File: config.mk
export PLATFORM = asap7
export DESIGN_NAME = mii_frame_receiver
export DESIGN_NICKNAME = d
export VERILOG_FILES = /design/src/rtl/mii_frame_receiver.sv
export SDC_FILE = /design/constraint.sdc
export NUM_CORES = 1
export LEC_CHECK = 0
export ABC_CLOCK_PERIOD_IN_PS = 600
export BUFFER_PORTS_ARGS = -buffer_cell BUFx4_ASAP7_75t_R
export CAP_MARGIN = 20
export CELL_PAD_IN_SITES_DETAIL_PLACEMENT = 0
export CELL_PAD_IN_SITES_GLOBAL_PLACEMENT = 1
export CORE_MARGIN = 1.2
export CORE_UTILIZATION = 35
export CORNER = BC
export CTS_BUF_LIST = BUFx4_ASAP7_75t_R BUFx8_ASAP7_75t_R BUFx16f_ASAP7_75t_R
export CTS_CLUSTER_SIZE = 40
export DETAILED_ROUTE_END_ITERATION = 10
export PLACE_DENSITY = 0.68
export SYNTH_ARGS = -nofsm -noshare
export SYNTH_HDL_FRONTEND = slang
export SYNTH_SLANG_ARGS = --single-unit
File: constraint.sdc
# times in ps, capacitances in fF
create_clock -name rd_clk -period 600 [get_ports rd_clk]
set_input_delay 120 -clock rd_clk [delete_from_list [all_inputs] [get_ports rd_clk]]
set_output_delay 120 -clock rd_clk [all_outputs]
set_load 5 [all_outputs]
File: src/rtl/mii_frame_receiver.sv
// MII loopback receiver: strips preamble/SFD, recovers 14-bit samples from the payload and reports
// per-frame length/FCS status with saturating counters. Define MII_RX_CRC_CHECK_EN to include the FCS check.
module mii_frame_receiver #(
    parameter int HDR_BYTES       = 14,
    parameter int MAX_FRAME_BYTES = 1518,
    parameter int CNT_W           = 16
) (
    input  logic             rd_clk,
    input  logic             rst_n,
    input  logic [3:0]       mii_rxd,
    input  logic             mii_rx_dv,
    output logic [13:0]      sample_data,
    output logic             sample_valid,
    output logic             frame_done,
    output logic             frame_ok,
    output logic             len_err,
    output logic [CNT_W-1:0] frame_count,
    output logic [CNT_W-1:0] err_count,
    output logic [2:0]       rx_state
);

    localparam int BC_W = $clog2(MAX_FRAME_BYTES + 2);
    localparam logic [BC_W-1:0] MIN_BYTES = BC_W'(HDR_BYTES + 4);
    localparam logic [BC_W-1:0] MAX_BYTES = BC_W'(MAX_FRAME_BYTES);
    localparam logic [BC_W-1:0] HDR_LAST  = BC_W'(HDR_BYTES - 1);
    localparam logic [BC_W-1:0] FOUR      = BC_W'(4);

    typedef enum logic [2:0] {
        S_IDLE     = 3'd0,
        S_PREAMBLE = 3'd1,
        S_HEADER   = 3'd2,
        S_PAYLOAD  = 3'd3,
        S_DROP     = 3'd4
    } state_t;

    state_t            state_reg;
    logic              armed_reg;
    logic              sfd_seen_reg;
    logic              nib_phase_reg;
    logic              pay_half_reg;
    logic              oversize_reg;
    logic [3:0]        lo_nib_reg;
    logic [5:0]        msb_reg;
    logic [BC_W-1:0]   byte_cnt_reg;
    logic [13:0]       sample_data_reg;
    logic              sample_valid_reg;
    logic              frame_done_reg;
    logic              frame_ok_reg;
    logic              len_err_reg;
    logic [CNT_W-1:0]  frame_count_reg;
    logic [CNT_W-1:0]  err_count_reg;
    logic [7:0]        line_reg [4];
    logic [7:0]        line_in  [4];

    logic              in_frame;
    logic              byte_done;
    logic [7:0]        new_byte;
    logic              over_hit;
    logic              pop_en;
    logic [BC_W-1:0]   pop_idx;
    logic              sfd_hit;
    logic              end_frame;
    logic              short_frame;
    logic              odd_payload;
    logic              len_bad;
    logic              crc_good;
    logic              frame_good;

    assign in_frame    = (state_reg == S_HEADER) || (state_reg == S_PAYLOAD);
    assign byte_done   = in_frame && mii_rx_dv && nib_phase_reg;
    assign new_byte    = {mii_rxd, lo_nib_reg};
    assign over_hit    = byte_done && (byte_cnt_reg == MAX_BYTES);
    // The byte leaving the delay line is the one pushed four bytes earlier.
    assign pop_en      = byte_done && !over_hit && (byte_cnt_reg >= FOUR);
    assign pop_idx     = byte_cnt_reg - FOUR;
    assign sfd_hit     = (state_reg == S_PREAMBLE) && mii_rx_dv && (mii_rxd == 4'hD);
    assign end_frame   = !mii_rx_dv && (in_frame || ((state_reg == S_DROP) && sfd_seen_reg));
    assign short_frame = byte_cnt_reg < MIN_BYTES;
    assign odd_payload = !short_frame && (byte_cnt_reg[0] != MIN_BYTES[0]);
    assign len_bad     = nib_phase_reg || short_frame || odd_payload || oversize_reg;
    assign frame_good  = !len_bad && crc_good;

`ifdef MII_RX_CRC_CHECK_EN
    logic [31:0] crc_reg;

    function automatic logic [31:0] crc32_byte(input logic [31:0] crc_in, input logic [7:0] data);
        logic [31:0] c;
        c = crc_in ^ {24'd0, data};
        for (int i = 0; i < 8; i++) begin
            c = c[0] ? ((c >> 1) ^ 32'hEDB8_8320) : (c >> 1);
        end
        return c;
    endfunction

    always_ff @(posedge rd_clk or negedge rst_n) begin
        if (!rst_n) begin
            crc_reg <= '0;
        end else if (sfd_hit) begin
            crc_reg <= '1;
        end else if (byte_done) begin
            crc_reg <= crc32_byte(crc_reg, new_byte);
        end
    end

    // Running the FCS through the CRC leaves this fixed residue on an intact frame.
    assign crc_good = (crc_reg == 32'hDEBB_20E3);
`else
    assign crc_good = 1'b1;
`endif

    genvar gi;
    generate
        for (gi = 0; gi < 4; gi++) begin : g_dly
            if (gi == 0) begin : g_head
                assign line_in[gi] = new_byte;
            end else begin : g_tail
                assign line_in[gi] = line_reg[gi-1];
            end
            always_ff @(posedge rd_clk or negedge rst_n) begin
                if (!rst_n) begin
                    line_reg[gi] <= '0;
                end else if (byte_done) begin
                    line_reg[gi] <= line_in[gi];
                end
            end
        end
    endgenerate

    always_ff @(posedge rd_clk or negedge rst_n) begin
        if (!rst_n) begin
            state_reg        <= S_IDLE;
            armed_reg        <= 1'b0;
            sfd_seen_reg     <= 1'b0;
            nib_phase_reg    <= 1'b0;
            pay_half_reg     <= 1'b0;
            oversize_reg     <= 1'b0;
            lo_nib_reg       <= '0;
            msb_reg          <= '0;
            byte_cnt_reg     <= '0;
            sample_data_reg  <= '0;
            sample_valid_reg <= 1'b0;
            frame_done_reg   <= 1'b0;
            frame_ok_reg     <= 1'b0;
            len_err_reg      <= 1'b0;
            frame_count_reg  <= '0;
            err_count_reg    <= '0;
        end else begin
            sample_valid_reg <= 1'b0;
            frame_done_reg   <= 1'b0;
            // After reset the receiver must see an idle line before trusting the next preamble.
            if (!mii_rx_dv) begin
                armed_reg <= 1'b1;
            end

            case (state_reg)
                S_IDLE: begin
                    if (mii_rx_dv && armed_reg) begin
                        sfd_seen_reg <= 1'b0;
                        state_reg    <= (mii_rxd == 4'h5) ? S_PREAMBLE : S_DROP;
                    end
                end
                S_PREAMBLE: begin
                    if (!mii_rx_dv) begin
                        state_reg <= S_IDLE;
                    end else if (sfd_hit) begin
                        state_reg     <= S_HEADER;
                        sfd_seen_reg  <= 1'b1;
                        byte_cnt_reg  <= '0;
                        nib_phase_reg <= 1'b0;
                        pay_half_reg  <= 1'b0;
                        oversize_reg  <= 1'b0;
                    end else if (mii_rxd != 4'h5) begin
                        state_reg <= S_DROP;
                    end
                end
                S_HEADER, S_PAYLOAD: begin
                    if (!mii_rx_dv) begin
                        state_reg <= S_IDLE;
                    end else if (!nib_phase_reg) begin
                        lo_nib_reg    <= mii_rxd;
                        nib_phase_reg <= 1'b1;
                    end else begin
                        nib_phase_reg <= 1'b0;
                        if (over_hit) begin
                            oversize_reg <= 1'b1;
                            state_reg    <= S_DROP;
                        end else begin
                            byte_cnt_reg <= byte_cnt_reg + BC_W'(1);
                            if (pop_en) begin
                                if (state_reg == S_HEADER) begin
                                    if (pop_idx == HDR_LAST) begin
                                        state_reg    <= S_PAYLOAD;
                                        pay_half_reg <= 1'b0;
                                    end
                                end else if (!pay_half_reg) begin
                                    msb_reg      <= line_reg[3][5:0];
                                    pay_half_reg <= 1'b1;
                                end else begin
                                    sample_data_reg  <= {msb_reg, line_reg[3]};
                                    sample_valid_reg <= 1'b1;
                                    pay_half_reg     <= 1'b0;
                                end
                            end
                        end
                    end
                end
                S_DROP: begin
                    if (!mii_rx_dv) begin
                        state_reg <= S_IDLE;
                    end
                end
                default: state_reg <= S_IDLE;
            endcase

            if (end_frame) begin
                frame_done_reg <= 1'b1;
                len_err_reg    <= len_bad;
                frame_ok_reg   <= frame_good;
                if (frame_good) begin
                    if (frame_count_reg != '1) begin
                        frame_count_reg <= frame_count_reg + CNT_W'(1);
                    end
                end else if (err_count_reg != '1) begin
                    err_count_reg <= err_count_reg + CNT_W'(1);
                end
            end
        end
    end

    assign sample_data  = sample_data_reg;
    assign sample_valid = sample_valid_reg;
    assign frame_done   = frame_done_reg;
    assign frame_ok     = frame_ok_reg;
    assign len_err      = len_err_reg;
    assign frame_count  = frame_count_reg;
    assign err_count    = err_count_reg;
    assign rx_state     = state_reg;

endmodule

# Word-level counts from Yosys, hierarchy flattened
# Cells that the tools add are included.
# totals
register_bits	111
input_bits	7
output_inout_bits	53
word_cells	140
# classes
addsub	4
n_lt_le_gt_ge	2
eq_ne	26
n_mux	48
n_bitwise	5
n_reduce_logical	35
# ops
operator	count
11-bit two-way mux	5
3-bit two-way mux	12
16-bit by 1-bit adder with 16-bit output, second input constant	2
16-bit inequality test, second input constant	2
1-bit two-way mux	25
11-bit one-hot mux with 2 select lines	1
7-bit AND reduction	3
2-bit inequality test, second input constant	9
4-bit inequality test, second input constant	3
3-bit one-hot mux with 4 select lines	1
6-bit AND reduction	2
11-bit by 1-bit adder with 11-bit output, second input constant	1
11-bit equality test, second input constant	1
11-bit by 4-bit equality test with 1-bit output, second input constant	1
11-bit by 3-bit greater-or-equal comparator with 1-bit output, second input constant	1
1-bit logical AND	11
11-bit by 5-bit < comparator with 1-bit output, second input constant	1
11-bit by 3-bit subtractor with 11-bit output, second input constant	1
3-bit AND reduction	3
4-bit by 3-bit inequality test with 1-bit output, second input constant	2
1-bit one-hot mux with 2 select lines	4
4-bit AND reduction	2
8-bit AND reduction	1
3-bit by 2-bit equality test with 1-bit output, second input constant	2
11 further kinds	24

# Logic depth before layout (Yosys ltp)
# Gate-level depths: netlist (run 1).
# depth
depth_word	13
depth_mapped	8
ltp_nobuf	6

# Worst setup path before layout (run 1)
# No wires, ideal clock.
# synth_timing
path_kind	input -> register
start	input mii_rx_dv
end	register frame_count_reg[13] (netlist: frame_count[13])
setup_ps	14.7
t_arrival_ps	271.4
setup_slack_ps	313.9
path_stages	6
path_cell_list	BUFx2 > OR3x1 > AO21x1 > BUFx3 > OR4x1 > XNOR2x2
# synth_between
elab_chain_len	3
# synth_lines
item	line_no	rtl
from (decl)	11	input logic mii_rx_dv,
1-bit logical NOT	n/a	
1-bit logical AND	77	assign end_frame = !mii_rx_dv && (in_frame || ((state_reg == S_DROP) && sfd_seen_reg));
3-bit AND reduction (no source line)	n/a	
to (signal assigned)	221	frame_count_reg <= frame_count_reg + CNT_W'(1);
to (decl)	50	logic [CNT_W-1:0] frame_count_reg;
# Every way passes these cells.
# A chain may end at the register's enable or synchronous reset.

# Final worst setup path (run 1)
# layout_timing
start	input mii_rx_dv
end	register sample_data_reg[5] (netlist: sample_data[5])
# layout_between
elab_chain_len	7
# layout_lines
item	line_no	rtl
1-bit logical AND (2 in a row)	70	assign byte_done = in_frame && mii_rx_dv && nib_phase_reg;
1-bit logical AND	72	assign over_hit = byte_done && (byte_cnt_reg == MAX_BYTES);
1-bit logical NOT	74	assign pop_en = byte_done && !over_hit && (byte_cnt_reg >= FOUR);
1-bit logical AND (2 in a row)	74	
7-bit AND reduction (no source line) (*)	n/a	
to (signal assigned)	199	sample_data_reg <= {msb_reg, line_reg[3]};
to (decl)	45	logic [13:0] sample_data_reg;
# Mark *: on every way between the ends. The rest lies on a longest branch, timed or not.

==> results of run 1 <==
-- layout by cell type (no fill, tap or decap), types with 14 or more instances in the layout --
cell         Yosys  final
XNOR2x2         18     18
TIEHIx1          1    111
AOI21x1         33     33
OR4x1           17     17
INVx1           70     70
NAND2x1         36     36
BUFx4            0     68
AND3x1          14     14
OAI21x1         17     17
OA21x2          26     26
OR3x1           19     19
DFFASRHQNx1    111    111
AND2x2          47     47
-- through the flow --
step	hold WS (ps)	utilization	power (mW)	setup slack, ps	cell area (um^2)
after global routing	39.5	0.427	0.627	257	92.1
after detailed placement	37.8	0.417	0.460	209	90.1
after CTS	38.0	0.427	0.609	264	92.1
after floorplan	35.9	-	0.422	314	82.4
final	37.7	0.427	0.605	260	92.1
after global placement	36.8	0.417	0.459	215	90.1
-- metal layers --
metal	track usage	vias up	routed length (um)
M6	0	2	0
M7	0	-	0
M5	0.0198	2	41
M1	-	1809	-
M3	0.105	163	628
M4	0.0169	48	80
M2	0.128	2691	546
-- worst max-delay path by stage --
stage,to,cells after the start
finish,sample_data[5],7
global route,sample_data[2],7
CTS,sample_data[4],7
detailed placement,sample_data[4],7
global placement,sample_data[6],7
floorplan,frame_count[13],6
-- report_power, final --
group          leakage [nW]  internal, mW  switching (mW)
clock                  1.31        0.0475           0.105
combinational          35.2        0.0759          0.0779
sequential             13.0         0.257          0.0415
total                  49.5         0.381           0.224
-- logic make-up (layout without fill, tap and decap cells) --
logic type / after synthesis / count (layout) / synth area share
xor gates and xnor gates: 27 / 27 / 0.0569
DFF: 111 / 111 / 0.542
other: 1 / 111 / 0.000564
AOI/OAI and AO/OA: 94 / 94 / 0.136
and+or+nand+nor: 170 / 170 / 0.202
buffers and inverters: 90 / 148 / 0.0622
-- critical path, delay by kind of cell --
| family | cells | cell delay, ps |
|---|---|---|
| buffers and inverters | 2 | 50 |
| and+or+nand+nor | 3 | 112 |
| AOI/OAI and AO/OA | 2 | 71 |
-- final cells by class --
cell class	instances	share of cell area
clock buffer	9	0.00997
clock inverter	7	0.0125
inverter	71	0.0339
multi-input combinational	291	0.333
sequential	111	0.457
tap	108	0.0342
tie	111	0.0527
timing repair buffer	61	0.0673
==> flow_summary_export.csv, run 1 <==
group,metric,value,unit
placed_design,place_hpwl,923,um
global_routing,grt-ovfl-total,0,
sta,setup_viol,0,
cells_and_area,multiInputGateArea,30.7,um^2
synthesis,synthMostInstantiatedCell,"DFFASRHQNx1",
synthesis,synth_area_per_cell,0.157,um^2
global_routing,grt_pass1_vias,4439,
setup_path,cp-end-kind,"flip-flop",
synthesis,syn_area,77.6,um^2
cells_and_area,drive_above_1_share,0.284,
synthesis,synthArstFlopShare,1.00,
synthesis,synth.top_cell.area_share,0.542,
setup_path,crit_path_start_kind,"input pin",
setup_path,critPathMaxFanout,41,
clocking,numCtsBuffers,9,
cells_and_area,instances_no_fill,769,
synthesis,yosysTopAreaCell,"DFFASRHQNx1",
setup_path,crit_path_start,"mii_rx_dv",
clocking,clk_pin_slew_worst_paths,23,ps
run_status,status,"complete, no violations",
floorplanning,core_region_area,216,um^2
cells_and_area,n_antenna_cell,0,
synthesis,yosys-top-cells-count,"DFFASRHQNx1 (111), INVx1 (70), AND2x2 (47)",
sta,rsz0062_at_grt,"no",
setup_path,reg2reg_slack,271,ps
cells_and_area,seq_area,42.1,um^2
sta,slew-limit-headroom,0.331,
setup_path,critical_path_class,"input pin to flip-flop",
global_routing,track_usage,0.0548,
drt,via_per_inst,6.13,
power,p_leak,49.5,nW
sta,hold_viol,0,
clocking,clk_path_buf_depth,2,
drt,dr.pass1.iters,3,
sta,maxSlewViolCount,0,
drt,wl_per_cell,1.69,um
setup_path,reg2reg_depth,6,
sta,tightest_slew,214,ps
sta,post-route-period-util,0.566,
drt,drtAntennaViolNets,0,
placed_design,port_buffers,59,
sta,post-route-min-period,340,ps
setup_path,r2r-end,"sample_data[5]",
global_routing,grt_pass1_wl,2180,um
synthesis,synth_top_flop_cell,"DFFASRHQNx1",
placed_design,placed_cells,753,
synthesis,synth_area_leaders,"DFFASRHQNx1 (54%), AND2x2 (5.3%), AOI21x1 (5.0%), NAND2x1 (4.1%), INVx1 (3.9%)",
clocking,post-cts-setup-buffer-count,0,
cells_and_area,fillers,1094,
synthesis,postSynthCellCount,493,
cells_and_area,syn_to_final_growth,18.7,%
setup_path,worstPathCellList,"BUFx4, AND4x1, BUFx3, OA211x2, AND3x1, NAND2x1, OA21x2",
synthesis,ys_seq_elements,111,
floorplanning,rows,54,
floorplanning,die_w,17.3,um
min_path,hold_class,"flip-flop to flip-flop",
synthesis,synth_cell_types,32,
cells_and_area,nets,663,
floorplanning,start_util,0.360,
clocking,cts-resized-gates,0,
global_routing,grt_max_degree,112,
clocking,ctsHtreeMaxLevel,3,
power,vdd_ir_drop_max,1320,uV
setup_path,worstPathRequired,638,ps
cells_and_area,largest_reg_flops,24,
drt,drc,0,
flow_run,drv_cap,0,
setup_path,cp.arrival,377,ps
synthesis,yosys_warnings,1,
clocking,cts_tree,"built",
floorplanning,die_h,17.3,um
drt,vias,4715,
clocking,clockRootBuffer,"BUFx4",
power,powerDensity,6560,nW/um^2
sta,max_freq,2.94,GHz
synthesis,seq_area_frac_synth,0.542,
drt,totalWireLength,1300,um
sta,setup_total_negative_slack,0,ps
drt,drtIter0Drc,147,
clocking,cts_hold_buf,0,
floorplanning,io_pins,60,
min_path,whs_path_depth,1,
setup_path,crit_slowest_cell,"AND3x1",
sta,skew,4.91,ps
clocking,clock_latency,52,ps
placed_design,gp_congestion,0.539,
setup_path,reg2reg_from,"rx_state[2]",
min_path,min_to,"frame_count[15]",
min_path,worstHoldStart,"frame_count[15]",
setup_path,slowest_delay,69,ps
floorplanning,dieArea,299,um^2
clocking,cts_sinks,111,
(Power assumes the default switching activity.)
==> inputs of run 2 (changes only) <==
--- a/config.mk
+++ b/config.mk
@@ -5,7 +5,7 @@
 export SDC_FILE = /design/constraint.sdc
 export NUM_CORES = 1
 export LEC_CHECK = 0
-export ABC_CLOCK_PERIOD_IN_PS = 600
+export ABC_CLOCK_PERIOD_IN_PS = 315
 export BUFFER_PORTS_ARGS = -buffer_cell BUFx4_ASAP7_75t_R
 export CAP_MARGIN = 20
 export CELL_PAD_IN_SITES_DETAIL_PLACEMENT = 0
==> constraint.sdc (replaced) <==
# times in ps, capacitances in fF
create_clock -name rd_clk -period 315 [get_ports rd_clk]
set_input_delay 63 -clock rd_clk [delete_from_list [all_inputs] [get_ports rd_clk]]
set_output_delay 63 -clock rd_clk [all_outputs]
set_load 5 [all_outputs]
==> run 2 against run 1 <==
Clock power increased by 95%; die area unchanged; via count decreased by 0.15%; non-clock buffer count is 4 higher; core utilization is 0.32 points higher; worst setup slack worse by 220 ps; final cell count rose by 0.52%; cell area is 0.76% higher; global-route usage up 0.11 points; register-to-register slack got worse by 230 ps; first-iteration DRC count down 48%; largest power group unchanged.
==> flow_summary_export.csv, run 2 (same netlist as run 1, synthesis figures left out) <==
group,metric,value,unit
drt,totalWireLength,1300,um
cells_and_area,largest_reg_flops,24,
power,comb_power_share,0.260,
clocking,clock_latency,51,ps
sta,setup_viol,0,
setup_path,worstPathRequired,354,ps
sta,slew-limit-headroom,0.485,
floorplanning,die_w,17.3,um
setup_path,reg2reg_from,"err_count[0]",
setup_path,crit_path_frequent_cell,"OR4x1",
floorplanning,die_h,17.3,um
floorplanning,dieArea,299,um^2
drt,dr.pass1.iters,4,
setup_path,worstPathCellList,"OR4x1, OR4x1, OR5x1, NAND2x2, OR3x1, XNOR2x2",
cells_and_area,final_core_util,0.430,
global_routing,track_usage,0.0559,
clocking,clk_path_buf_depth,2,
drt,drtIter0Drc,77,
run_status,status,"complete, no violations",
clocking,cts_sinks,111,
min_path,hold_class,"input pin to asynchronous set/reset pin",
setup_path,r2r-end,"err_count[8]",
power,switchingPower,0.433,mW
floorplanning,io_pins,60,
placed_design,gp_congestion,0.569,
floorplanning,start_util,0.360,
cells_and_area,nets,667,
power,vdd_ir_drop_max,3540,uV
drt,wl_per_cell,1.68,um
global_routing,grt_pass1_wl,2210,um
sta,post-route-min-period,274,ps
sta,max_freq,3.66,GHz
drt,vias,4708,
sta,rsz0062_at_grt,"no",
sta,tightest_slew,165,ps
sta,worst_hold_slack,18.8,ps
clocking,cts_hold_buf,0,
power,internal_power,0.730,mW
cells_and_area,final_cell_mix,"DFFASRHQNx1 (111), TIEHIx1 (111), INVx1 (70)",
clocking,cts_tree,"built",
sta,fin_ws,41.5,ps
clocking,cts-resized-gates,0,
sta,hold_viol,0,
setup_path,reg2reg_slack,41,ps
global_routing,grt_max_degree,66,
drt,drc,0,
placed_design,port_buffers,59,
power,p_leak,50.1,nW
setup_path,cp-end-kind,"flip-flop",
flow_run,drv_cap,0,
power,powerDensity,12500,nW/um^2
cells_and_area,syn_to_final_growth,19.6,%
clocking,clockRootBuffer,"BUFx4",
placed_design,place_ws,47.3,ps
power,seqPwrFrac,0.485,
setup_path,critPathMaxFanout,14,
clocking,clk_pin_slew_worst_paths,28,ps
sta,post-route-period-util,0.868,
floorplanning,rows,54,
drt,via_per_inst,6.09,
setup_path,crit_slowest_cell,"DFFASRHQNx1",
setup_path,endpoint,"err_count[8]",
setup_path,reg2reg_depth,6,
sta,skew,4.36,ps
global_routing,grt_pass1_vias,4518,
setup_path,critical_path_class,"flip-flop to flip-flop",
sta,maxSlewViolCount,0,
placed_design,place_hpwl,937,um
floorplanning,core_region_area,216,um^2
setup_path,slowest_delay,58,ps
drt,drtAntennaViolNets,0,
global_routing,grt-ovfl-total,0,
clocking,numCtsBuffers,9,
clocking,post-cts-setup-buffer-count,0,
clocking,ctsHtreeMaxLevel,3,
setup_path,cp.arrival,312,ps
cells_and_area,drive_above_1_share,0.289,
power,p_sw_frac,0.372,
setup_path,crit_path_start,"err_count[0]",
setup_path,crit_path_start_kind,"flip-flop",
cells_and_area,n_antenna_cell,0,
sta,setup_total_negative_slack,0,ps
power,p_clk_frac,0.256,
==> run 2: layout make-up <==
type	count	area, um^2
fill	1093	123
tie	111	4.86
sequential	111	42.1
inverter	71	3.12
timing repair buffer	65	6.66
clock buffer	9	0.919
clock inverter	7	1.39
tap	108	3.15
multi-input combinational	291	30.7
==> run 2: routing by layer <==
layer,share of wire,up-vias,wire [um],track usage
M3,0.48,186,624,0.107
M7,0,-,0,0
M1,-,1819,-,-
M5,0.027,0,35,0.0180
M2,0.43,2652,559,0.135
M6,0,0,0,0
M4,0.062,51,80,0.0145
==> run 2: stage by stage <==
step,power [mW],cell area [um^2],std cells
6_report,1.16,92.8,773
5_1_grt,1.21,92.8,773
4_1_cts,1.18,92.8,773
3_5_place_dp,0.881,90.5,757
3_3_place_gp,0.877,90.5,757
2_1_floorplan,0.803,82.4,603
==> run 2: power groups by stage <==
stage,clock network [mW],registers (mW),logic [mW]
global placement,0,0.575,0.302
CTS,0.307,0.564,0.304
finish,0.297,0.564,0.302
detailed placement,0,0.577,0.303
global route,0.321,0.569,0.316
floorplan,0,0.554,0.249
==> run 2: how the worst min path moves through the flow <==
| stage | start | end | slack [ps] |
|---|---|---|---|
| after floorplan | frame_count[15] | frame_count[15] | 36 |
| after global placement | frame_count[15] | frame_count[15] | 37 |
| after detailed placement | frame_count[15] | frame_count[15] | 38 |
| final | rst_n | sample_valid | 19 |
| after CTS | mii_rx_dv | armed_reg | 22 |
| after global routing | rst_n | sample_data[5] | 19 |
==> run 2: worst max-delay path: cells and delay by family, from the launching register on <==
kind             cells  cell delay, ps
AND/OR/NAND/NOR      5             178
flip-flops           1              58
XOR/XNOR             1              22
==> inputs of run 3 (changes only) <==
--- a/config.mk
+++ b/config.mk
@@ -16,7 +16,7 @@
 export CTS_BUF_LIST = BUFx4_ASAP7_75t_R BUFx8_ASAP7_75t_R BUFx16f_ASAP7_75t_R
 export CTS_CLUSTER_SIZE = 40
 export DETAILED_ROUTE_END_ITERATION = 10
-export PLACE_DENSITY = 0.68
+export PLACE_DENSITY = 0.65
 export SYNTH_ARGS = -nofsm -noshare
 export SYNTH_HDL_FRONTEND = slang
 export SYNTH_SLANG_ARGS = --single-unit
==> run 3 against run 2 <==
Clock skew is 0.065 ps lower; first-iteration DRC count is 27% higher; critical endpoint is now err_count[2]; largest power group unchanged; sequential cell count stayed put; clock-buffer cell count is 2 higher.
==> flow_summary_export.csv, run 3 (same netlist as run 1, synthesis figures left out) <==
group,metric,value,unit
clocking,clk_pin_slew_worst_paths,23,ps
drt,totalWireLength,1310,um
clocking,clockRootBuffer,"BUFx4",
floorplanning,start_util,0.360,
clocking,cts_hold_buf,0,
cells_and_area,final_cell_mix,"DFFASRHQNx1 (111), TIEHIx1 (111), INVx1 (70)",
sta,maxSlewViolCount,0,
setup_path,cp-end-kind,"flip-flop",
floorplanning,dieArea,299,um^2
floorplanning,die_h,17.3,um
sta,slew-limit-headroom,0.469,
sta,tightest_slew,170,ps
global_routing,grt_max_degree,76,
placed_design,place_area,90.6,um^2
sta,post-route-min-period,271,ps
drt,drc,0,
clocking,clk_path_buf_depth,2,
power,powerDensity,12400,nW/um^2
floorplanning,rows,54,
clocking,ctsHtreeMaxLevel,3,
clocking,clock_latency,50,ps
power,vdd_ir_drop_max,3460,uV
sta,hold_viol,0,
drt,drtIter0Drc,98,
global_routing,track_usage,0.0559,
floorplanning,die_w,17.3,um
drt,wl_per_cell,1.69,um
placed_design,port_buffers,59,
drt,via_per_inst,6.13,
min_path,hold_class,"input pin to flip-flop",
sta,setup_total_negative_slack,0,ps
sta,max_freq,3.69,GHz
setup_path,cp.arrival,311,ps
flow_run,drv_cap,0,
global_routing,grt-ovfl-total,0,
clocking,post-cts-setup-buffer-count,0,
cells_and_area,syn_to_final_growth,18.8,%
cells_and_area,nets,668,
clocking,cts-resized-gates,0,
setup_path,critPathMaxFanout,14,
sta,setup_viol,0,
cells_and_area,drive_above_1_share,0.290,
placed_design,place_hpwl,952,um
setup_path,crit_path_start_kind,"flip-flop",
global_routing,grt_pass1_vias,4492,
floorplanning,core_region_area,216,um^2
sta,post-route-period-util,0.861,
setup_path,worstPathRequired,355,ps
run_status,status,"complete, no violations",
sta,rsz0062_at_grt,"no",
cells_and_area,fin_area,92.2,um^2
cells_and_area,largest_reg_flops,24,
drt,drtAntennaViolNets,0,
clocking,cts_tree,"built",
drt,dr.pass1.iters,4,
floorplanning,io_pins,60,
clocking,numCtsBuffers,9,
sta,worst_hold_slack,27.3,ps
clocking,cts_sinks,111,
global_routing,grt_pass1_wl,2210,um
setup_path,critical_path_class,"flip-flop to flip-flop",
placed_design,gp_congestion,0.559,
cells_and_area,fillers,1088,
drt,vias,4741,
sta,skew,4.30,ps
cells_and_area,n_antenna_cell,0,
power,p_leak,50.0,nW
run 3: per-layer routing:
metal | wire length (um) | GRT usage
M2 | 573 | 0.138
M4 | 86 | 0.0157
M3 | 609 | 0.104
M5 | 37 | 0.0184
M7 | 0 | 0
M6 | 0 | 0
run 3: area by class of cell:
class / instances / area (um^2) / area share
well taps: 108 / 3.15 / 0.0342
multi-input cells: 291 / 30.7 / 0.333
repair buffers: 66 / 6.69 / 0.0726
clock buffers: 11 / 1.27 / 0.0138
inverters: 71 / 3.12 / 0.0338
clock inverters: 5 / 0.365 / 0.00395
flip-flops and latches: 111 / 42.1 / 0.456
tie cells: 111 / 4.86 / 0.0527
run 3: critical path, cell delays in order (launching register included):
cell and delay [ps]:
DFFASRHQNx1 57, OR4x1 40, OR4x1 47, OR5x1 43, NAND2x2 26, OR3x1 22
XNOR2x2 22
run 3: worst paths after layout:
path | to | start | slack, ps | cells past startpoint
worst max-delay path | err_count[2] | err_count[1] | 44 | 6
worst min-delay path | armed_reg | mii_rx_dv | 27 | 2
worst max register to register | err_count[2] | err_count[1] | 44 | 6
worst min register to register | frame_count[15] | frame_count[15] | 38 | 1
max in group asynchronous | sample_data[5] | rst_n | 200 | 2
min in group asynchronous | sample_data[4] | rst_n | 29 | 1
run 3: where the power goes:
| part | switching, mW | internal, mW | leakage [nW] |
|---|---|---|---|
| Clock | 0.175 | 0.105 | 1.23 |
| Combinational | 0.156 | 0.151 | 35.7 |
| Sequential | 0.0708 | 0.489 | 13.0 |
| Total | 0.402 | 0.745 | 50.0 |
run 3: metrics by stage:
| stage | util | power (mW) | instances | setup WS, ps |
|---|---|---|---|---|
| finish | 0.427 | 1.15 | 774 | 43.9 |
| global route | 0.427 | 1.19 | 774 | 35.9 |
| CTS | 0.427 | 1.16 | 774 | 44.4 |
| detailed placement | 0.420 | 0.882 | 758 | 48.6 |
| global placement | 0.420 | 0.881 | 758 | 50.9 |
| floorplan | - | 0.803 | 603 | 65.3 |
